`src/rtl/forward_scoreboard_if.sv`:
```
// rtl/forward_scoreboard_if.sv - operand forwarding / hazard scoreboard bus bundle
//
// Ports (master = pipeline side, slave = forward_scoreboard):
//   decode_rs_addr      packed source addresses, port i at [i*AW +: AW]
//   regs_rs_rd_data     packed register-file read data
//   forward_rs_data     packed forwarded operands
//   execute_force_stall stall request to Execute
//   execute_rd*, memory_clk_en   Execute/Memory producer
//   wb_rd*, wb_long              Memory/Writeback producer
//   long_issue_en/rd/ready       long-latency issue handshake
//   sb_underflow        sticky completion-without-pending flag
//   stall_cycles        saturating stall cycle count
interface forward_scoreboard_if #(
    parameter int XLEN         = 32,
    parameter int NUM_REGS     = 32,
    parameter int NUM_RD_PORTS = 2,
    parameter int STALL_CNT_W  = 32
);
    localparam int AW = $clog2(NUM_REGS);

    logic [NUM_RD_PORTS*AW-1:0]   decode_rs_addr;
    logic [NUM_RD_PORTS*XLEN-1:0] regs_rs_rd_data;
    logic [NUM_RD_PORTS*XLEN-1:0] forward_rs_data;
    logic                         execute_force_stall;
    logic [AW-1:0]                execute_rd;
    logic                         execute_rd_wr_en;
    logic [XLEN-1:0]              execute_rd_wr_data;
    logic                         execute_rd_valid;
    logic                         memory_clk_en;
    logic [AW-1:0]                wb_rd;
    logic                         wb_rd_wr_en;
    logic [XLEN-1:0]              wb_rd_wr_data;
    logic                         wb_long;
    logic                         long_issue_en;
    logic [AW-1:0]                long_issue_rd;
    logic                         long_issue_ready;
    logic                         sb_underflow;
    logic [STALL_CNT_W-1:0]       stall_cycles;

    modport master (
        output decode_rs_addr, regs_rs_rd_data,
        output execute_rd, execute_rd_wr_en, execute_rd_wr_data, execute_rd_valid, memory_clk_en,
        output wb_rd, wb_rd_wr_en, wb_rd_wr_data, wb_long,
        output long_issue_en, long_issue_rd,
        input  forward_rs_data, execute_force_stall, long_issue_ready, sb_underflow, stall_cycles
    );

    modport slave (
        input  decode_rs_addr, regs_rs_rd_data,
        input  execute_rd, execute_rd_wr_en, execute_rd_wr_data, execute_rd_valid, memory_clk_en,
        input  wb_rd, wb_rd_wr_en, wb_rd_wr_data, wb_long,
        input  long_issue_en, long_issue_rd,
        output forward_rs_data, execute_force_stall, long_issue_ready, sb_underflow, stall_cycles
    );
endinterface

```
`src/rtl/forward_scoreboard.sv`:
```
// rtl/forward_scoreboard.sv - operand forwarding and long-latency hazard scoreboard
//
// Ports:
//   clk    single clock, rising edge
//   rst_n  synchronous active-low reset
//   bus    forward_scoreboard_if.slave (see interface file for signal list)
//
// Build option: FORWARD_STALL_CNT_EN - when defined, bus.stall_cycles is a
// saturating count of stalled cycles; otherwise it is tied to zero.
module forward_scoreboard #(
    parameter int XLEN         = 32,
    parameter int NUM_REGS     = 32,
    parameter int NUM_RD_PORTS = 2,
    parameter int PEND_W       = 2,
    parameter int STALL_CNT_W  = 32
) (
    input logic                 clk,
    input logic                 rst_n,
    forward_scoreboard_if.slave bus
);
    localparam int AW = $clog2(NUM_REGS);
    localparam logic [PEND_W-1:0] PEND_MAX = '1;

    // pend[0] is held at zero: x0 is never tracked.
    logic [PEND_W-1:0]            pend [NUM_REGS];
    logic                         complete;
    logic                         issue_ready;
    logic                         issue_fire;
    logic [NUM_REGS-1:0]          inc_vec;
    logic [NUM_REGS-1:0]          dec_vec;
    logic [AW-1:0]                rs_a;
    logic [NUM_RD_PORTS*XLEN-1:0] fwd;
    logic                         stall;
    logic                         underflow;

    assign complete = bus.wb_rd_wr_en & bus.wb_long & (bus.wb_rd != '0);

    // A completion on the same register frees a slot in the same cycle.
    assign issue_ready = (bus.long_issue_rd == '0)
                       | (pend[bus.long_issue_rd] != PEND_MAX)
                       | (complete & (bus.wb_rd == bus.long_issue_rd));
    assign issue_fire  = bus.long_issue_en & issue_ready & (bus.long_issue_rd != '0);

    always_comb begin
        inc_vec = '0;
        dec_vec = '0;
        for (int r = 1; r < NUM_REGS; r++) begin
            inc_vec[r] = issue_fire & (bus.long_issue_rd == AW'(r));
            dec_vec[r] = complete & (bus.wb_rd == AW'(r));
        end
    end

    always_ff @(posedge clk) begin
        if (!rst_n) begin
            for (int r = 0; r < NUM_REGS; r++) begin
                pend[r] <= '0;
            end
            underflow <= 1'b0;
        end else begin
            for (int r = 1; r < NUM_REGS; r++) begin
                if (inc_vec[r] && !dec_vec[r]) begin
                    pend[r] <= pend[r] + PEND_W'(1);
                end else if (dec_vec[r] && !inc_vec[r]) begin
                    if (pend[r] != '0) begin
                        pend[r] <= pend[r] - PEND_W'(1);
                    end else begin
                        underflow <= 1'b1;
                    end
                end
            end
        end
    end

    // Per-port resolution: x0, then EX/MEM, then MEM/WB, then scoreboard, then RF.
    always_comb begin
        fwd   = '0;
        stall = 1'b0;
        rs_a  = '0;
        for (int i = 0; i < NUM_RD_PORTS; i++) begin
            rs_a = bus.decode_rs_addr[i*AW +: AW];
            if (rs_a == '0) begin
                fwd[i*XLEN +: XLEN] = '0;
            end else if (bus.execute_rd_wr_en && bus.memory_clk_en && bus.execute_rd == rs_a) begin
                fwd[i*XLEN +: XLEN] = bus.execute_rd_wr_data;
                if (!bus.execute_rd_valid) stall = 1'b1;
            end else if (bus.wb_rd_wr_en && bus.wb_rd == rs_a) begin
                fwd[i*XLEN +: XLEN] = bus.wb_rd_wr_data;
                // On a WB hit, wb_long means this write retires one pending op on rs_a;
                // anything left over is a younger long op still in flight.
                if (pend[rs_a] > PEND_W'(bus.wb_long)) stall = 1'b1;
            end else begin
                fwd[i*XLEN +: XLEN] = bus.regs_rs_rd_data[i*XLEN +: XLEN];
                if (pend[rs_a] != '0) stall = 1'b1;
            end
        end
    end

    assign bus.forward_rs_data     = fwd;
    assign bus.execute_force_stall = stall;
    assign bus.long_issue_ready    = issue_ready;
    assign bus.sb_underflow        = underflow;

`ifdef FORWARD_STALL_CNT_EN
    logic [STALL_CNT_W-1:0] stall_cnt;

    always_ff @(posedge clk) begin
        if (!rst_n) begin
            stall_cnt <= '0;
        end else if (stall && stall_cnt != '1) begin
            stall_cnt <= stall_cnt + STALL_CNT_W'(1);
        end
    end

    assign bus.stall_cycles = stall_cnt;
`else
    assign bus.stall_cycles = '0;
`endif
endmodule

```
`src/flat_wrapper.sv`:
```
// flat-port wrapper written by rule: the top's interface ports become plain ports
module forward_scoreboard_flat 
#(
    parameter int XLEN         = 32,
    parameter int NUM_REGS     = 32,
    parameter int NUM_RD_PORTS = 2,
    parameter int PEND_W       = 2,
    parameter int STALL_CNT_W  = 32
)
  (clk, rst_n, bus_decode_rs_addr, bus_regs_rs_rd_data, bus_execute_rd, bus_execute_rd_wr_en, bus_execute_rd_wr_data, bus_execute_rd_valid, bus_memory_clk_en, bus_wb_rd, bus_wb_rd_wr_en, bus_wb_rd_wr_data, bus_wb_long, bus_long_issue_en, bus_long_issue_rd, bus_forward_rs_data, bus_execute_force_stall, bus_long_issue_ready, bus_sb_underflow, bus_stall_cycles);
  forward_scoreboard_if #(.XLEN(XLEN), .NUM_REGS(NUM_REGS), .NUM_RD_PORTS(NUM_RD_PORTS), .STALL_CNT_W(STALL_CNT_W)) bus_i ();
  input logic clk;
  input logic rst_n;
  input wire logic [$bits(bus_i.decode_rs_addr)-1:0] bus_decode_rs_addr;
  input wire logic [$bits(bus_i.regs_rs_rd_data)-1:0] bus_regs_rs_rd_data;
  input wire logic [$bits(bus_i.execute_rd)-1:0] bus_execute_rd;
  input wire logic [$bits(bus_i.execute_rd_wr_en)-1:0] bus_execute_rd_wr_en;
  input wire logic [$bits(bus_i.execute_rd_wr_data)-1:0] bus_execute_rd_wr_data;
  input wire logic [$bits(bus_i.execute_rd_valid)-1:0] bus_execute_rd_valid;
  input wire logic [$bits(bus_i.memory_clk_en)-1:0] bus_memory_clk_en;
  input wire logic [$bits(bus_i.wb_rd)-1:0] bus_wb_rd;
  input wire logic [$bits(bus_i.wb_rd_wr_en)-1:0] bus_wb_rd_wr_en;
  input wire logic [$bits(bus_i.wb_rd_wr_data)-1:0] bus_wb_rd_wr_data;
  input wire logic [$bits(bus_i.wb_long)-1:0] bus_wb_long;
  input wire logic [$bits(bus_i.long_issue_en)-1:0] bus_long_issue_en;
  input wire logic [$bits(bus_i.long_issue_rd)-1:0] bus_long_issue_rd;
  output wire logic [$bits(bus_i.forward_rs_data)-1:0] bus_forward_rs_data;
  output wire logic [$bits(bus_i.execute_force_stall)-1:0] bus_execute_force_stall;
  output wire logic [$bits(bus_i.long_issue_ready)-1:0] bus_long_issue_ready;
  output wire logic [$bits(bus_i.sb_underflow)-1:0] bus_sb_underflow;
  output wire logic [$bits(bus_i.stall_cycles)-1:0] bus_stall_cycles;
  assign bus_i.decode_rs_addr = bus_decode_rs_addr;
  assign bus_i.regs_rs_rd_data = bus_regs_rs_rd_data;
  assign bus_i.execute_rd = bus_execute_rd;
  assign bus_i.execute_rd_wr_en = bus_execute_rd_wr_en;
  assign bus_i.execute_rd_wr_data = bus_execute_rd_wr_data;
  assign bus_i.execute_rd_valid = bus_execute_rd_valid;
  assign bus_i.memory_clk_en = bus_memory_clk_en;
  assign bus_i.wb_rd = bus_wb_rd;
  assign bus_i.wb_rd_wr_en = bus_wb_rd_wr_en;
  assign bus_i.wb_rd_wr_data = bus_wb_rd_wr_data;
  assign bus_i.wb_long = bus_wb_long;
  assign bus_i.long_issue_en = bus_long_issue_en;
  assign bus_i.long_issue_rd = bus_long_issue_rd;
  assign bus_forward_rs_data = bus_i.forward_rs_data;
  assign bus_execute_force_stall = bus_i.execute_force_stall;
  assign bus_long_issue_ready = bus_i.long_issue_ready;
  assign bus_sb_underflow = bus_i.sb_underflow;
  assign bus_stall_cycles = bus_i.stall_cycles;
  forward_scoreboard #(.XLEN(XLEN), .NUM_REGS(NUM_REGS), .NUM_RD_PORTS(NUM_RD_PORTS), .PEND_W(PEND_W), .STALL_CNT_W(STALL_CNT_W)) u_core (.clk(clk), .rst_n(rst_n), .bus(bus_i));
endmodule
```
`config.mk`:
```
export PLATFORM = ihp-sg13g2
export DESIGN_NAME = forward_scoreboard_flat
export DESIGN_NICKNAME = d
export VERILOG_FILES = /design/src/rtl/forward_scoreboard_if.sv /design/src/rtl/forward_scoreboard.sv /design/src/flat_wrapper.sv
export SDC_FILE = /design/constraint.sdc
export NUM_CORES = 1
export LEC_CHECK = 0
export ABC_AREA = 1
export BUFFER_PORTS_ARGS = -buffer_cell sg13g2_buf_1
export CAP_MARGIN = 20
export CORE_UTILIZATION = 57
export DETAILED_ROUTE_END_ITERATION = 6
export HOLD_SLACK_MARGIN = 0.05
export PLACE_DENSITY = 0.84
export SYNTH_ARGS = -nofsm -noshare
export SYNTH_HDL_FRONTEND = slang
export SYNTH_SLANG_ARGS = --single-unit
```
`constraint.sdc`:
```
create_clock -name clk -period 2.4 [get_ports clk]
set_clock_uncertainty 0.15 [all_clocks]
set_input_delay 0.24 -clock clk [delete_from_list [all_inputs] [get_ports clk]]
set_output_delay 0.24 -clock clk [all_outputs]
set_load 0.02 [all_outputs]
```
`ihp-sg13g2_excerpts/config.mk`:
```
# From ihp-sg13g2/config.mk (excerpt)
# The design's config.mk overrides what is set with ?=.
export DONT_USE_CELLS += \
sg13g2_lgcp_1 \
sg13g2_sighold \
sg13g2_slgcp_1 \
sg13g2_dfrbp_2
export IO_PLACER_V ?= Metal2
export IO_PLACER_H ?= Metal3
export CORE_MARGIN ?= 17.5
export PLACE_DENSITY ?= 0.65
export MIN_ROUTING_LAYER    ?= Metal2
export MAX_ROUTING_LAYER    ?= Metal5
```
`ihp-sg13g2_excerpts/tech.lef`:
```
# From ihp-sg13g2/lef/sg13g2_tech.lef (excerpt)
LAYER Metal1
  TYPE ROUTING ;
  DIRECTION HORIZONTAL ;
  PITCH 0.42 ;
  WIDTH 0.16 ;
END Metal1
LAYER Metal2
  TYPE ROUTING ;
  DIRECTION VERTICAL ;
  PITCH 0.48 ;
  WIDTH 0.20 ;
END Metal2
LAYER Metal3
  TYPE ROUTING ;
  DIRECTION HORIZONTAL ;
  PITCH 0.42 ;
  WIDTH 0.20 ;
END Metal3
LAYER Metal4
  TYPE ROUTING ;
  DIRECTION VERTICAL ;
  PITCH 0.48 ;
  WIDTH 0.20 ;
END Metal4
LAYER Metal5
  TYPE ROUTING ;
  DIRECTION HORIZONTAL ;
  PITCH 0.42 ;
  WIDTH 0.20 ;
END Metal5
# From ihp-sg13g2/lef/sg13g2_stdcell.lef (excerpt)
SITE CoreSite
  CLASS CORE ;
  SIZE 0.48 BY 3.78 ;
END CoreSite
```
`ihp-sg13g2_excerpts/setRC.tcl`:
```
# From ihp-sg13g2/setRC.tcl (excerpt)
# Resistance in kohm and capacitance in pF, per um of wire. Final timing uses extracted values instead.
set_layer_rc -layer Metal2 -resistance 2.53519E-03 -capacitance 1.69121E-04
set_layer_rc -layer Metal3 -resistance 1.54329E-03 -capacitance 1.82832E-04
set_layer_rc -layer Metal4 -resistance 6.31424E-04 -capacitance 1.66454E-04
set_layer_rc -layer Metal5 -resistance 6.84051E-04 -capacitance 8.57431E-05
set_wire_rc -signal -resistance 2.07259E-03 -capacitance 1.73072E-04
set_wire_rc -clock -resistance 2.48603E-03 -capacitance 1.44812E-04
```
`ihp-sg13g2_excerpts/cells.lib`:
```
/* An excerpt, not the whole library; the values are those that the flow read. Cells: for some kinds
   of gate, the type with the most total area after synthesis of run 1. It also covers part of the
   worst setup path after synthesis of run 1. Some of that path's arcs have their delay table, with
   only the index points near the path's slews and loads. The other tables are samples, cut to their
   first index points. Other cells, attributes and tables are omitted. */
/* ihp-sg13g2/lib/sg13g2_stdcell_typ_1p20V_25C.lib */
library (sg13g2_stdcell_typ_1p20V_25C) {
  delay_model : table_lookup;
  capacitive_load_unit (1,pf);
  leakage_power_unit : "1pW";
  time_unit : "1ns";
  voltage_unit : "1V";
  nom_temperature : 25;
  nom_voltage : 1.2;
  operating_conditions (sg13g2_stdcell_typ_1p20V_25C) {
    process : 1;
    temperature : 25;
    voltage : 1.2;
  }
  power_lut_template (POWER_7x7ds1) {
    variable_1 : input_transition_time;
    variable_2 : total_output_net_capacitance;
  }
  lu_table_template (TIMING_DELAY_7x7ds1) {
    variable_1 : input_net_transition;
    variable_2 : total_output_net_capacitance;
  }
  power_lut_template (passive_POWER_7x1ds1) {
    variable_1 : input_transition_time;
  }
  cell (sg13g2_a21oi_1) {
    area : 9.072;
    cell_leakage_power : 114.477;
    pin (Y) {
      direction : "output";
      function : "!((A1*A2)+B1)";
      max_capacitance : 0.3;
      timing () {
        related_pin : "A1";
        timing_sense : negative_unate;
        timing_type : combinational;
        cell_fall (TIMING_DELAY_7x7ds1) {
          index_1 ("0.0186, 0.0966");
          index_2 ("0.001, 0.0234, 0.039");
          values ( \
            "0.0394872, 0.134277, 0.198303", \
            "0.0686326, 0.176287, 0.240891" \
          );
        }
      }
    }
    pin (A1) {
      direction : "input";
      capacitance : 0.00301392;
      rise_capacitance : 0.00298592;
      fall_capacitance : 0.00304192;
    }
    pin (A2) {
      direction : "input";
      capacitance : 0.00304949;
      rise_capacitance : 0.00309582;
      fall_capacitance : 0.00300316;
    }
    pin (B1) {
      direction : "input";
      capacitance : 0.00287829;
      rise_capacitance : 0.0029488;
      fall_capacitance : 0.00280779;
    }
  }
  cell (sg13g2_buf_2) {
    area : 9.072;
    pin (X) {
      direction : "output";
      function : "A";
      max_capacitance : 0.6;
      timing () {
        related_pin : "A";
        timing_sense : positive_unate;
        timing_type : combinational;
        cell_rise (TIMING_DELAY_7x7ds1) {
          index_1 ("0.0186, 0.0966");
          index_2 ("0.001, 0.0468");
          values ( \
            "0.0560683, 0.126202", \
            "0.0935084, 0.164723" \
          );
        }
      }
    }
    pin (A) {
      direction : "input";
      capacitance : 0.00261926;
      rise_capacitance : 0.002663;
      fall_capacitance : 0.00257552;
    }
  }
  cell (sg13g2_dfrbpq_1) {
    area : 48.9888;
    cell_leakage_power : 510.516;
    pin (Q) {
      direction : "output";
      function : "IQ";
      max_capacitance : 0.3;
    }
    pin (CLK) {
      direction : "input";
      capacitance : 0.00276968;
      rise_capacitance : 0.00296935;
      fall_capacitance : 0.00253673;
      internal_power () {
        rise_power (passive_POWER_7x1ds1) {
          index_1 ("0.0186, 0.0966");
          values ( \
            "0.0110468, 0.0106605" \
          );
        }
      }
    }
    pin (D) {
      direction : "input";
      capacitance : 0.00141962;
      rise_capacitance : 0.00140953;
      fall_capacitance : 0.00142972;
    }
    pin (RESET_B) {
      direction : "input";
      capacitance : 0.00508666;
      rise_capacitance : 0.00509659;
      fall_capacitance : 0.00507838;
    }
    ff (IQ,IQN) {
      clear : "RESET_B'";
      clocked_on : "CLK";
      next_state : "D";
    }
  }
  cell (sg13g2_nand2_1) {
    area : 7.2576;
    cell_leakage_power : 81.2456;
    pin (Y) {
      direction : "output";
      function : "!(A*B)";
      max_capacitance : 0.3;
    }
    pin (A) {
      direction : "input";
      capacitance : 0.00288593;
      rise_capacitance : 0.00292764;
      fall_capacitance : 0.00284422;
    }
    pin (B) {
      direction : "input";
      capacitance : 0.00297812;
      rise_capacitance : 0.00309603;
      fall_capacitance : 0.0028602;
    }
  }
  cell (sg13g2_nand3_1) {
    area : 9.072;
    pin (Y) {
      direction : "output";
      function : "!(A*B*C)";
      max_capacitance : 0.3;
      timing () {
        related_pin : "B";
        timing_sense : negative_unate;
        timing_type : combinational;
        cell_rise (TIMING_DELAY_7x7ds1) {
          index_1 ("0.0186, 0.0966");
          index_2 ("0.001, 0.0234, 0.039");
          values ( \
            "0.0295372, 0.0930953, 0.136422", \
            "0.057047, 0.136423, 0.18092" \
          );
        }
      }
    }
    pin (A) {
      direction : "input";
      capacitance : 0.00287977;
      rise_capacitance : 0.00291574;
      fall_capacitance : 0.0028438;
    }
    pin (B) {
      direction : "input";
      capacitance : 0.00300949;
      rise_capacitance : 0.00311491;
      fall_capacitance : 0.00290407;
    }
    pin (C) {
      direction : "input";
      capacitance : 0.00297917;
      rise_capacitance : 0.00310025;
      fall_capacitance : 0.00285809;
    }
  }
  cell (sg13g2_nor2_1) {
    area : 7.2576;
    cell_leakage_power : 82.9235;
    pin (Y) {
      direction : "output";
      function : "!(A+B)";
      max_capacitance : 0.3;
      timing () {
        related_pin : "B";
        timing_sense : negative_unate;
        timing_type : combinational;
        cell_rise (TIMING_DELAY_7x7ds1) {
          index_1 ("0.0186, 0.0966");
          index_2 ("0.001, 0.0234");
          values ( \
            "0.0354437, 0.167884", \
            "0.0583183, 0.203188" \
          );
        }
      }
    }
    pin (A) {
      direction : "input";
      capacitance : 0.00304068;
      rise_capacitance : 0.00301218;
      fall_capacitance : 0.00306918;
    }
    pin (B) {
      direction : "input";
      capacitance : 0.00291906;
      rise_capacitance : 0.00299277;
      fall_capacitance : 0.00284534;
    }
  }
  cell (sg13g2_o21ai_1) {
    area : 9.072;
    cell_leakage_power : 126.64;
    pin (Y) {
      direction : "output";
      function : "!((A1+A2)*B1)";
      max_capacitance : 0.3;
      internal_power () {
        related_pin : "B1";
        rise_power (POWER_7x7ds1) {
          index_1 ("0.0186, 0.0966, 0.174");
          index_2 ("0.001, 0.0234, 0.039");
          values ( \
            "0.00172614, 0.00224959, 0.00224182", \
            "0.00156982, 0.00200902, 0.00204874", \
            "0.00172095, 0.00186158, 0.00200056" \
          );
        }
      }
    }
    pin (A1) {
      direction : "input";
      capacitance : 0.00337155;
      rise_capacitance : 0.00346418;
      fall_capacitance : 0.00327892;
    }
    pin (A2) {
      direction : "input";
      capacitance : 0.0033406;
      rise_capacitance : 0.00352754;
      fall_capacitance : 0.00315366;
    }
    pin (B1) {
      direction : "input";
      capacitance : 0.00320963;
      rise_capacitance : 0.00329962;
      fall_capacitance : 0.00311964;
    }
  }
}
```
After elaboration in Yosys (flattened, before gate mapping)
Memory sizes are Yosys's and may differ from the RTL's.
Cells that the tools add are included.
- register bits after elaboration: 1
- bits in writable memories: 64
- output and inout port bits: 99
- memories: 1
- logic and storage cells: 861
- memory list (name ; words ; bits a word ; rd ports ; clocked after memory_dff ; wr ports ; RTL line ; source):
    u_core.pend ; 32 ; 2 ; 34 ; 0 ; 32 ; forward_scoreboard.sv:25 ; logic [PEND_W-1:0] pend [NUM_REGS];
- $lt $le $gt $ge: 2
- $add $sub $neg: 62
- reduce and logical (&&, ||, !) cells: 167
- bitwise gates (word level): 131
- equality and inequality tests: 68
- muxes and demuxes: 429
- operator list (cell ; count):
    1-bit 2-to-1 mux ; 361
    32-bit 2-to-1 mux ; 6
    5-bit equality test, second input constant ; 32
    2-bit 2-to-1 mux ; 62
    5-bit by 4-bit equality test with 1-bit output, second input constant ; 16
    1-bit AND ; 67
    1-bit logical AND ; 67
    2-bit nonzero test ; 33
    1-bit OR ; 64
    2-bit by 1-bit adder with 2-bit output, second input constant ; 31
    1-bit logical NOT ; 62
    2-bit by 1-bit subtractor with 2-bit output, second input constant ; 31
    5-bit by 3-bit equality test with 1-bit output, second input constant ; 8
    5-bit equality test ; 5
    5-bit by 2-bit equality test with 1-bit output, second input constant ; 4
    5-bit logical NOT ; 3
    5-bit by 1-bit equality test with 1-bit output, second input constant ; 2
    5-bit nonzero test ; 2
    2-bit by 1-bit > comparator with 1-bit output ; 2
    2-bit != test, second input constant ; 1

Logic depth before layout (Yosys ltp)
Gate-level depths: netlist of run 1.
- depth in word-level cells: 108
- mapped depth: 22
- depth with buffers taken out: 19

Worst setup path before layout of run 1
OpenSTA, ideal clock, no wires.
- kind: input -> output
- start point: input bus_decode_rs_addr[5]
- end point: output bus_execute_force_stall
- stages on the path: 16
- path slack: 501 ps
- path buffers: 2
- arrival time: 1509 ps
- path through: buf_2 inv_1 nand2_1 nand3_1 nor4_1 nand2_1 nor2_1 buf_2 o21ai_1 nand3_1 a21oi_1 or3_1 nand3_1 nand2_1 nand2_1 nand2_1
- longest elaborated chain between the ends: 6
- elaborated cells between the ends (all ways): 13
- ends and longest elaborated chain (what ; RTL line ; source):
    start, declared ; flat_wrapper.sv:14 ; input wire logic [$bits(bus_i.decode_rs_addr)-1:0] bus_decode_rs_addr;
    memory read 32 x 2 bit ; -- ;
    2-bit by 1-bit > comparator with 1-bit output / 2-bit nonzero test (equally long branches) ; forward_scoreboard.sv:90, forward_scoreboard.sv:93 ;
    1-bit 2-to-1 mux, on equally long branches ; forward_scoreboard.sv:90, forward_scoreboard.sv:93 ;
    1-bit 2-to-1 mux ; forward_scoreboard.sv:86 ; end else if (bus.wb_rd_wr_en && bus.wb_rd == rs_a) begin
    1-bit 2-to-1 mux ; forward_scoreboard.sv:83 ; end else if (bus.execute_rd_wr_en && bus.memory_clk_en && bus.execute_rd == rs_a) begin
    1-bit 2-to-1 mux * ; forward_scoreboard.sv:81 ; if (rs_a == '0) begin
    end, declared ; flat_wrapper.sv:28 ; output wire logic [$bits(bus_i.execute_force_stall)-1:0] bus_execute_force_stall;
Mark *: on every way between the ends. The rest lies on a longest branch, timed or not.

Final worst setup path of run 1
- start point: input bus_decode_rs_addr[0]
- end point: output bus_execute_force_stall
- longest elaborated chain between the ends: 10
- elaborated cells between the ends (all ways): 19
- ends and longest elaborated chain (what ; RTL line):
    memory read 32 x 2 bit ; --
    2-bit by 1-bit > comparator with 1-bit output / 2-bit nonzero test (equally long branches) ; forward_scoreboard.sv:90, forward_scoreboard.sv:93
    1-bit 2-to-1 mux, on equally long branches ; forward_scoreboard.sv:90, forward_scoreboard.sv:93
    1-bit 2-to-1 mux ; forward_scoreboard.sv:86
    1-bit 2-to-1 mux ; forward_scoreboard.sv:83
    1-bit 2-to-1 mux * ; forward_scoreboard.sv:81
    1-bit 2-to-1 mux, on equally long branches ; forward_scoreboard.sv:93, forward_scoreboard.sv:90
    1-bit 2-to-1 mux ; forward_scoreboard.sv:86
    1-bit 2-to-1 mux ; forward_scoreboard.sv:83
    1-bit 2-to-1 mux * ; forward_scoreboard.sv:81
Marked as above.

Use of the excerpt's cells after synthesis of run 1
- instances and area (cell type ; count ; area of all instances (um^2)):
    dfrbpq_1 ; 63 ; 3086.3
    o21ai_1 ; 238 ; 2159.1
    a21oi_1 ; 156 ; 1415.2
    nand2_1 ; 195 ; 1415.2
    nor2_1 ; 164 ; 1190.2
    nand3_1 ; 122 ; 1106.8
    buf_2 ; 17 ; 154.2
    types not in the excerpt (29) ; 579 ; 5420.7
    total ; 1534 ; 15947.9

Cell delays on the worst setup path before layout of run 1
OpenSTA, ideal clock, no wires.
- kind: input -> output
- arrival at the input port: 0.2400 ns
- arcs (cell type ; timing arc ; transitions ; input transition (ns) ; fanout ; load (pF) ; arc delay (ns) ; output arrival (ns)):
    buf_2 ; A->X ; rise->rise ; 0.0000 ; 10 ; 0.0324 ; 0.0950 ; 0.3350
    inv_1 ; A->Y ; rise->fall ; 0.0756 ; 9 ; 0.0261 ; 0.1119 ; 0.4469
    nand2_1 ; A->Y ; fall->rise ; 0.0926 ; 1 ; 0.0029 ; 0.0499 ; 0.4968
    nand3_1 ; A->Y ; rise->fall ; 0.0378 ; 1 ; 0.0027 ; 0.0610 ; 0.5578
    nor4_1 ; D->Y ; fall->rise ; 0.0510 ; 2 ; 0.0058 ; 0.1398 ; 0.6976
    nand2_1 ; A->Y ; rise->fall ; 0.1615 ; 2 ; 0.0051 ; 0.0877 ; 0.7853
    nor2_1 ; B->Y ; fall->rise ; 0.0658 ; 1 ; 0.0027 ; 0.0597 ; 0.8449
    buf_2 ; A->X ; rise->rise ; 0.0502 ; 10 ; 0.0350 ; 0.1237 ; 0.9686
    o21ai_1 ; A2->Y ; rise->fall ; 0.0817 ; 1 ; 0.0029 ; 0.0670 ; 1.0356
    nand3_1 ; B->Y ; fall->rise ; 0.0399 ; 1 ; 0.0030 ; 0.0431 ; 1.0786
    a21oi_1 ; A1->Y ; rise->fall ; 0.0466 ; 1 ; 0.0025 ; 0.0566 ; 1.1352
    or3_1 ; B->X ; fall->fall ; 0.0405 ; 1 ; 0.0029 ; 0.1424 ; 1.2776
    nand3_1 ; B->Y ; fall->rise ; 0.0341 ; 1 ; 0.0029 ; 0.0408 ; 1.3184
    nand2_1 ; A->Y ; rise->fall ; 0.0344 ; 1 ; 0.0028 ; 0.0428 ; 1.3612
    nand2_1 ; A->Y ; fall->rise ; 0.0326 ; 1 ; 0.0029 ; 0.0323 ; 1.3935
    nand2_1 ; A->Y ; rise->fall ; 0.0299 ; 1 ; 0.0200 ; 0.1155 ; 1.5090
- arrival time: 1.5090 ns
- data required time: 2.0100 ns
- path slack: 0.5010 ns

==> out/summary.txt, run 1 <==
Outcome: finished with violations
Failing checks: max-fanout violations
Kind of end point of the critical path: output port
CP max FO: 8
Rows: 43
Cells after Synth: 1534
RSZ-0062 raised after global routing: no
Iter 0 DRT Violations: 1078
Grt ovf: 0
Worst VDD drop: 29000 uV
CTS tree: done
Critical R2R Launch: u_core.pend[28][0]
Primary FF master, synth: dfrbpq_1
Share of cells above drive strength 1: 5.07%
Wire length per cell: 26.9 um
Synth Warn #: 1
Setup WS pre-CTS: -0.0685 ns
Slew Viols, Final: 0
# nets final: 2017
Most instantiated cells after synthesis: o21ai_1, nand2_1, nor2_1, a21oi_1, buf_1
H-tree depth: 4
TritonCTS Buffers: 17
Lkg Pwr: 608 nW
N_taps: 0
Critical Path AT: 1.89 ns
Antenna violations before repair: 0
Dominant cell type by area after synthesis: dfrbpq_1
Max-fanout violation count: 1
Worst min path class: reg2reg
DRC viols: 0
Clock sink count: 63
Final Cell Area: 18800 sq um
Tcrit/Tclk final: 94.8%
Most common cell in the netlist: o21ai_1
Top-Level Pins: 260
Top post-synthesis cells by area: dfrbpq_1, o21ai_1, a21oi_1
Vias: 12033
CP Class: in2out
Post-synthesis sequential area ratio: 19.4%
P per Cell Area: 205 nW/um^2
Total track usage: 15.9%
Drt pass-1 iters: 5
Die height: 202 um
Die area: 40900 sq um
Synthesis-to-finish area growth: 17.6%
Placed Area: 18000 sq um
Synth cell types: 36
Vias/cell: 6.49
Critical path startpoint category: primary input
Worst-path clk slew: 0.03 ns
Worst Slack Setup Final: 0.124 ns
Final hold vios: 0
Post-synth top area share: 19.4%
Clock root buffer: buf_8
Fin Setup TNS: 0 ns
MaxCap Viol Count: 0
Placeable Area: 27100 sq um
Largest net degree at the start of global routing: 17
Max-slew headroom: 78.9%
DPL Wire Length: 41300 um
First-pass GRT wire length: 75700 um
Fmax: 0.439 GHz
FF+latch count, synth: 63
Mean Syn Cell Area: 10.4 sq um
Worst-Margin Slew: 0.530 ns
Starting density of the core: 58.9%
Post-synthesis cell area: 15900 sq um
Post-CTS Hold Buffers: 0
Vias in the first global route: 11036
Final ANT Viol Nets: 0
Fill cells: 1468
Setup Viol. Count Final: 0
FF+latch area: 3090 sq um
Routed WL: 50000 um
Placer congestion estimate: 0.658
Worst Path Required: 2.01 ns
Fin crit period: 2.28 ns
Die X: 202 um
Area of the multi-input gates: 10800 sq um
Clk buf depth: 2
Hold Crit Start: u_core.pend[23][1]
Worst setup path startpoint: bus_decode_rs_addr[0]
# diodes: 0
IO buf count: 227
Later-pin clock latency in the skew report: 0.30 ns
[cell type report]
| class | count | share of cell area [%] |
|---|---|---|
| Timing Repair Buffer | 382 | 15.2 |
| Clock inverter | 1 | 0.0290 |
| Tie cell | 95 | 3.68 |
| Inverter | 90 | 2.87 |
| Clock buffer | 17 | 4.00 |
| Sequential cell | 63 | 16.5 |
| Multi-Input combinational cell | 1207 | 57.7 |
[report_power, final]
| group | switching [mW] | internal (mW) | total, mW |
|---|---|---|---|
| sequential | 0.0964 | 1.52 | 1.62 |
| combinational | 0.542 | 0.279 | 0.821 |
| clock | 0.401 | 0.997 | 1.40 |
| total | 1.04 | 2.80 | 3.84 |
[layer usage]
layer | GRT usage (%) | vias up | wire length, um
Metal5 | 0.0676 | - | 361
Metal4 | 1.42 | 45 | 5330
Metal3 | 26.3 | 840 | 23200
Metal2 | 37.1 | 5426 | 21100
Metal1 | - | 5722 | -
[final timing paths]
kind,endpoint,slack (ns),depth (start not counted)
worst max register to register,u_core.pend[28][1],0.29,16
worst max-delay path,bus_execute_force_stall,0.12,14
worst min register to register,u_core.pend[23][1],0.23,2
worst min-delay path,u_core.pend[23][1],0.23,2
[flip-flops by register name, summed over array words and instances, names as in the netlist]
signal	count
u_core.bus.sb_underflow	1
u_core.pend	62
[cells in the final DEF, fill, tap and decap left out, drive strengths merged, types with 13 or more instances in the layout]
cell type | netlist | final
nand2 | 224 | 224
buf | 172 | 399
a22oi | 18 | 18
tiehi | 1 | 63
inv | 90 | 91
a21oi | 156 | 156
nand2b | 87 | 87
nand3b | 18 | 18
or2 | 13 | 13
tielo | 1 | 32
nor2 | 176 | 176
and2 | 17 | 17
nand4 | 33 | 33
and3 | 13 | 13
dfrbpq | 63 | 63
o21ai | 238 | 238
nand3 | 122 | 122
nor3 | 44 | 44
[metrics by stage]
step	utilization (%)	power [mW]	std cells	hold slack (ns)
floorplan	-	2.15	1627	0.146
global placement	66.3	2.40	1834	0.206
detailed placement	66.3	2.41	1834	0.210
CTS	69.1	3.82	1852	0.218
global route	69.3	3.97	1855	0.247
finish	69.3	3.84	1855	0.229
[cells by family after synthesis]
family,synth area share [%]
flip-flops,19.4
other,0.0910
multiplexers,1.14
XOR/XNOR,1.18
AND/OR/NAND/NOR,40.7
buffers and inverters,12.7
AO/OA/AOI/OAI,24.9
[what timing repair did]
item / 4_1_cts / 5_1_grt
gates resized for setup: 0 / 6
setup buffers: 0 / 3
endpoints found under the setup margin: 0 / 13
[critical path, cell delays in order]
cell     delay, ns
buf_1         0.14
inv_1         0.20
buf_1         0.20
buf_1         0.18
nand2_1       0.08
a22oi_1       0.09
a22oi_1       0.11
o21ai_1       0.11
a21oi_1       0.05
o21ai_1       0.11
nand3_1       0.09
nand3_1       0.06
nand2_1       0.08
buf_1         0.13
No activity file was read; power rests on OpenSTA's default activity.
==> run 2, diff against run 1 <==
--- a/config.mk
+++ b/config.mk
@@ -6,12 +6,15 @@
 export NUM_CORES = 1
 export LEC_CHECK = 0
 export ABC_AREA = 1
+export ABC_CLOCK_PERIOD_IN_PS = 2400
 export BUFFER_PORTS_ARGS = -buffer_cell sg13g2_buf_1
 export CAP_MARGIN = 20
-export CORE_UTILIZATION = 57
+export CELL_PAD_IN_SITES_DETAIL_PLACEMENT = 1
+export CELL_PAD_IN_SITES_GLOBAL_PLACEMENT = 1
+export CORE_UTILIZATION = 40
 export DETAILED_ROUTE_END_ITERATION = 6
 export HOLD_SLACK_MARGIN = 0.05
-export PLACE_DENSITY = 0.84
+export PLACE_DENSITY_LB_ADDON = 0.1
 export SYNTH_ARGS = -nofsm -noshare
 export SYNTH_HDL_FRONTEND = slang
 export SYNTH_SLANG_ARGS = --single-unit
==> run 2 against run 1 <==
Compared with the run above:
- the run still ends with max-fanout violations unresolved
- maximum frequency up 1.5%
- setup slack gained 0.035 ns
- register-to-register slack barely moved
- count of clock-buffer cells in the layout stayed put
- power grew 2.7%
- final cell count increased by 1.1%
- first-iteration DRC count fell by 21%
- design area grew 1.2%
- non-clock buffer count is 21 higher
==> out/summary.txt, run 2 (synthesis results as in run 1) <==
Outcome: finished with violations
Failing checks: max-fanout violations
Worst-Margin Slew: 0.412 ns
Lkg Pwr: 1110 nW
Die height: 235 um
Hold Crit Start: rst_n
H-tree depth: 4
Tcrit/Tclk final: 93.4%
Metal2 Routed Length: 28000 um
# diodes: 0
DR WL Metal4: 3110 um
First-pass GRT wire length: 87200 um
Hold Path End: u_core.pend[8][1]
Worst Path Required: 2.01 ns
Final hold slack: 0.179 ns
Grt ovf: 0
Rows: 52
Clk buf depth: 2
Routed WL: 59900 um
CP max FO: 6
Fin crit period: 2.24 ns
TritonCTS Buffers: 17
Kind of end point of the critical path: output port
Worst Reg2Reg Path Length in Cells: 18
FF-to-FF End: u_core.bus.sb_underflow
Power, Total: 3.94 mW
Final Cell Area: 19000 sq um
Placeable Area: 39200 sq um
MaxCap Viol Count: 0
N_taps: 0
Clock root buffer: buf_8
Worst Hold Path Cells: 4
Most frequent cells in the layout: buf_1, o21ai_1, nand2_1
DPL Wire Length: 50500 um
Largest register by flop count: u_core.pend
DRC viols: 0
Placed Area: 18200 sq um
Wire length per cell: 31.9 um
P per Cell Area: 208 nW/um^2
Vias/cell: 6.28
Antenna violations before repair: 0
Top-Level Pins: 260
Max-fanout violation count: 1
Critical path startpoint category: primary input
Clock sink count: 63
Final ANT Viol Nets: 0
CP Class: in2out
Metal3 wire length: 28700 um
Max reg flops: 62
Most common cell after layout, fill and taps aside: buf_1
Vias: 11784
Slew Viols, Final: 0
Total track usage: 14.0%
Fin util: 48.5%
Largest net degree at the start of global routing: 17
Synthesis-to-finish area growth: 19.0%
Iter 0 DRT Violations: 853
IO buf count: 227
RSZ-0062 raised after global routing: no
Critical Path AT: 1.85 ns
Max-slew headroom: 83.6%
Placer congestion estimate: 0.543
Worst-path clk slew: 0.03 ns
Starting density of the core: 40.7%
Vias in the first global route: 11604
Die area: 55100 sq um
Share of cells above drive strength 1: 5.44%
Die X: 235 um
Critical R2R Launch: u_core.pend[23][0]
Drt pass-1 iters: 5
Worst min path class: in2reg
Fmax: 0.446 GHz
# nets final: 2038
Top routing layer used: Metal5
Setup Viol. Count Final: 0
Post-CTS Hold Buffers: 0
R2r setup slk: 0.30 ns
CTS tree: done
Worst VDD drop: 14300 uV
Final hold vios: 0
Later-pin clock latency in the skew report: 0.30 ns
## run 2: repair_timing
item                                    4_1_cts  5_1_grt
resized for setup                             0        4
endpoints found under the setup margin        1        5
setup buffers                                 2        0
pin swaps                                     1        0
## run 2: per-layer routing
layer / vias to the layer above / track usage [%]
Metal2: 5584 / 32.9
Metal5: - / 0
Metal3: 413 / 23.6
Metal1: 5777 / -
Metal4: 10 / 0.443
## run 2: worst max-delay path by stage
stage / cells after the start / endpoint / start / slack [ns]
2_1_floorplan: 16 / bus_execute_force_stall / bus_decode_rs_addr[5] / 0.50
3_3_place_gp: 21 / u_core.bus.sb_underflow / bus_long_issue_rd[0] / -0.07
3_5_place_dp: 21 / u_core.bus.sb_underflow / bus_long_issue_rd[1] / -0.1
4_1_cts: 17 / bus_execute_force_stall / bus_wb_rd[0] / 0.07
5_1_grt: 21 / u_core.bus.sb_underflow / bus_long_issue_rd[1] / 0.006
6_report: 17 / bus_execute_force_stall / bus_decode_rs_addr[5] / 0.16
## run 2: cell type report
type,instances,area (sq um)
clock buffers,17,749
multi-input cells,1207,10800
clock inverters,1,5.44
flip-flops and latches,63,3090
fillers,3283,20200
tie cells,95,689
repair buffers,403,3080
inverters,90,537
## run 2: through the flow
step	std cells	setup TNS, ns	setup slack (ns)
5_1_grt	1876	0	0.00617
2_1_floorplan	1627	0	0.501
3_5_place_dp	1856	-0.342	-0.0961
6_report	1876	0	0.159
3_3_place_gp	1856	-0.0709	-0.0654
4_1_cts	1876	0	0.0674
## run 2: critical path, stage by stage
cell and delay, ns:
buf_1 0.14, inv_1 0.08, nand2_1 0.04, nand3_1 0.11
nor4_2 0.14, nand2_1 0.11, nor2_1 0.11, buf_2 0.15
o21ai_1 0.13, nand3_1 0.07, a21o_1 0.11, nand3_1 0.08
nand3_1 0.06, nand2_1 0.06, nand2_1 0.04, nand2_1 0.05
buf_1 0.13
## run 2: report_power, final
group	switching (mW)	internal, mW
Combinational	0.579	0.290
Sequential	0.0944	1.52
Clock	0.456	0.998
==> run 3, diff against run 2 <==
--- a/config.mk
+++ b/config.mk
@@ -14,6 +14,7 @@
 export CORE_UTILIZATION = 40
 export DETAILED_ROUTE_END_ITERATION = 6
 export HOLD_SLACK_MARGIN = 0.05
+export MAX_ROUTING_LAYER = Metal4
 export PLACE_DENSITY_LB_ADDON = 0.1
 export SYNTH_ARGS = -nofsm -noshare
 export SYNTH_HDL_FRONTEND = slang
==> run 3 against run 2 <==
Compared with the run above:
- the run still ends with max-fanout violations unresolved
- die area is the same
- combinational power is essentially flat
- wire length shrank 0.17%
==> out/summary.txt, run 3 (synthesis results as in run 1) <==
Die X: 235 um
Routed WL: 59800 um
Vias: 11784
Clk pwr share: 36.8%
Worst VDD drop: 14300 uV
Top-Level Pins: 260
Final hold vios: 0
# diodes: 0
Grt ovf: 0
# nets final: 2038
MaxCap Viol Count: 0
Antenna violations before repair: 0
Max incr delay on CP: 0.23 ns
Critical path startpoint category: primary input
Wire length per cell: 31.9 um
Power, Total: 3.93 mW
Die area: 55100 sq um
Failing checks: max-fanout violations
Kind of end point of the critical path: flop
Placeable Area: 39200 sq um
Fin util: 48.5%
Max reg flops: 62
Iter 0 DRT Violations: 862
Final ANT Viol Nets: 0
CP max FO: 6
Switch share: 28.5%
Largest register by flop count: u_core.pend
CP max-delay cell: nand4_1
CP most frequent cell: nand2_1
Tcrit/Tclk final: 92.7%
Max-slew headroom: 84.1%
Crit-path cells: buf_1, nor2_2, buf_1, nand2_1, nand2_1, nor2_1, nor2_1, nor2_1, nand2_1, nand3_1, nand2_1, nand2_2, buf_8, buf_1, nand4_1, nand3_1, nand2_1, nor2_1, nand2_1, nor2_1, a21oi_1
Outcome: finished with violations
CP Class: in2reg
Int Pwr: 2.81 mW
Share of cells above drive strength 1: 5.44%
N_taps: 0
Vias/cell: 6.28
Worst min path class: in2reg
Placer congestion estimate: 0.699
Clock sink count: 63
Fill cells: 3283
Most frequent cells in the layout: buf_1, o21ai_1, nand2_1
Rows: 52
Total track usage: 19.3%
Worst-Margin Slew: 0.399 ns
P per Cell Area: 207 nW/um^2
TritonCTS Buffers: 17
Lkg Pwr: 1110 nW
DPL Wire Length: 50500 um
Clk buf depth: 2
First-pass GRT wire length: 87300 um
Worst-path clk slew: 0.03 ns
Gate power share: 22.1%
Starting density of the core: 40.7%
CTS tree: done
Critical Path AT: 2.25 ns
Most common cell after layout, fill and taps aside: buf_1
RSZ-0062 raised after global routing: no
Switching power: 1.12 mW
IO buf count: 227
Drt pass-1 iters: 5
Vias in the first global route: 11730
Fmax: 0.449 GHz
Synthesis-to-finish area growth: 19.0%
Worst Path Required: 2.42 ns
Post-CTS Hold Buffers: 0
Seq pwr share: 41.1%
Largest net degree at the start of global routing: 17
Setup Viol. Count Final: 0
DRC viols: 0
Slew Viols, Final: 0
Die height: 235 um
H-tree depth: 4
Clock root buffer: buf_8
Later-pin clock latency in the skew report: 0.30 ns
Max-fanout violation count: 1
Fin crit period: 2.23 ns
-- run 3: cell counts in the layout (fill, tap and decap cells not counted) --
Identical to the previous run, type by type.
-- run 3: repair_timing --
action	CTS	global route
gates resized for setup	0	4
setup buffers	2	0
pin swaps	1	0
setup endpoints to repair	1	5
-- run 3: critical path: cells and delay by family --
family,cells,cell delay (ns)
AOI/OAI and AO/OA,1,0.07
buffers and inverters,4,0.57
and+or+nand+nor,16,1.37
-- run 3: worst paths after layout --
kind         depth (start not counted)            startpoint  slack, ns                       to
min                                  4                 rst_n       0.18        u_core.pend[8][1]
min reg2reg                          2    u_core.pend[23][1]       0.24       u_core.pend[23][1]
max                                 21  bus_long_issue_rd[1]       0.17  u_core.bus.sb_underflow
max reg2reg                         18    u_core.pend[23][0]       0.29  u_core.bus.sb_underflow
-- run 3: through the flow --
step / hold WS (ns) / instances / setup TNS, ns / area [sq um] / setup slack, ns
final: 0.180 / 1876 / 0 / 19000 / 0.175
after global routing: 0.178 / 1876 / 0 / 19000 / 0.0133
after CTS: 0.154 / 1876 / 0 / 19000 / 0.0674
after detailed placement: 0.221 / 1856 / -0.342 / 18200 / -0.0961
after global placement: 0.219 / 1856 / -0.0709 / 18200 / -0.0654
after floorplan: 0.146 / 1627 / 0 / 16600 / 0.501
-- run 3: per-layer routing --
| layer | wire [um] | global-route usage [%] | vias to the layer above |
|---|---|---|---|
| Metal2 | 28200 | 32.8 | 5611 |
| Metal1 | - | - | 5776 |
| Metal3 | 28700 | 23.6 | 397 |
| Metal5 | 0 | - | - |
| Metal4 | 2920 | 0.411 | 0 |
-- run 3: power groups by stage --
stage	logic [mW]	clock network [mW]	registers [mW]
finish	0.870	1.45	1.62
CTS	0.848	1.46	1.62
global placement	0.824	0	1.63
floorplan	0.604	0	1.55
global route	0.952	1.51	1.63
detailed placement	0.840	0	1.63
-- run 3: area by class of cell --
cell class / instances / area, sq um / area share, %
Clock buffer: 17 / 749 / 3.95
Sequential cell: 63 / 3090 / 16.3
Tie cell: 95 / 689 / 3.63
Clock inverter: 1 / 5.44 / 0.0287
Timing Repair Buffer: 403 / 3080 / 16.2
Inverter: 90 / 537 / 2.83
Multi-Input combinational cell: 1207 / 10800 / 57.1
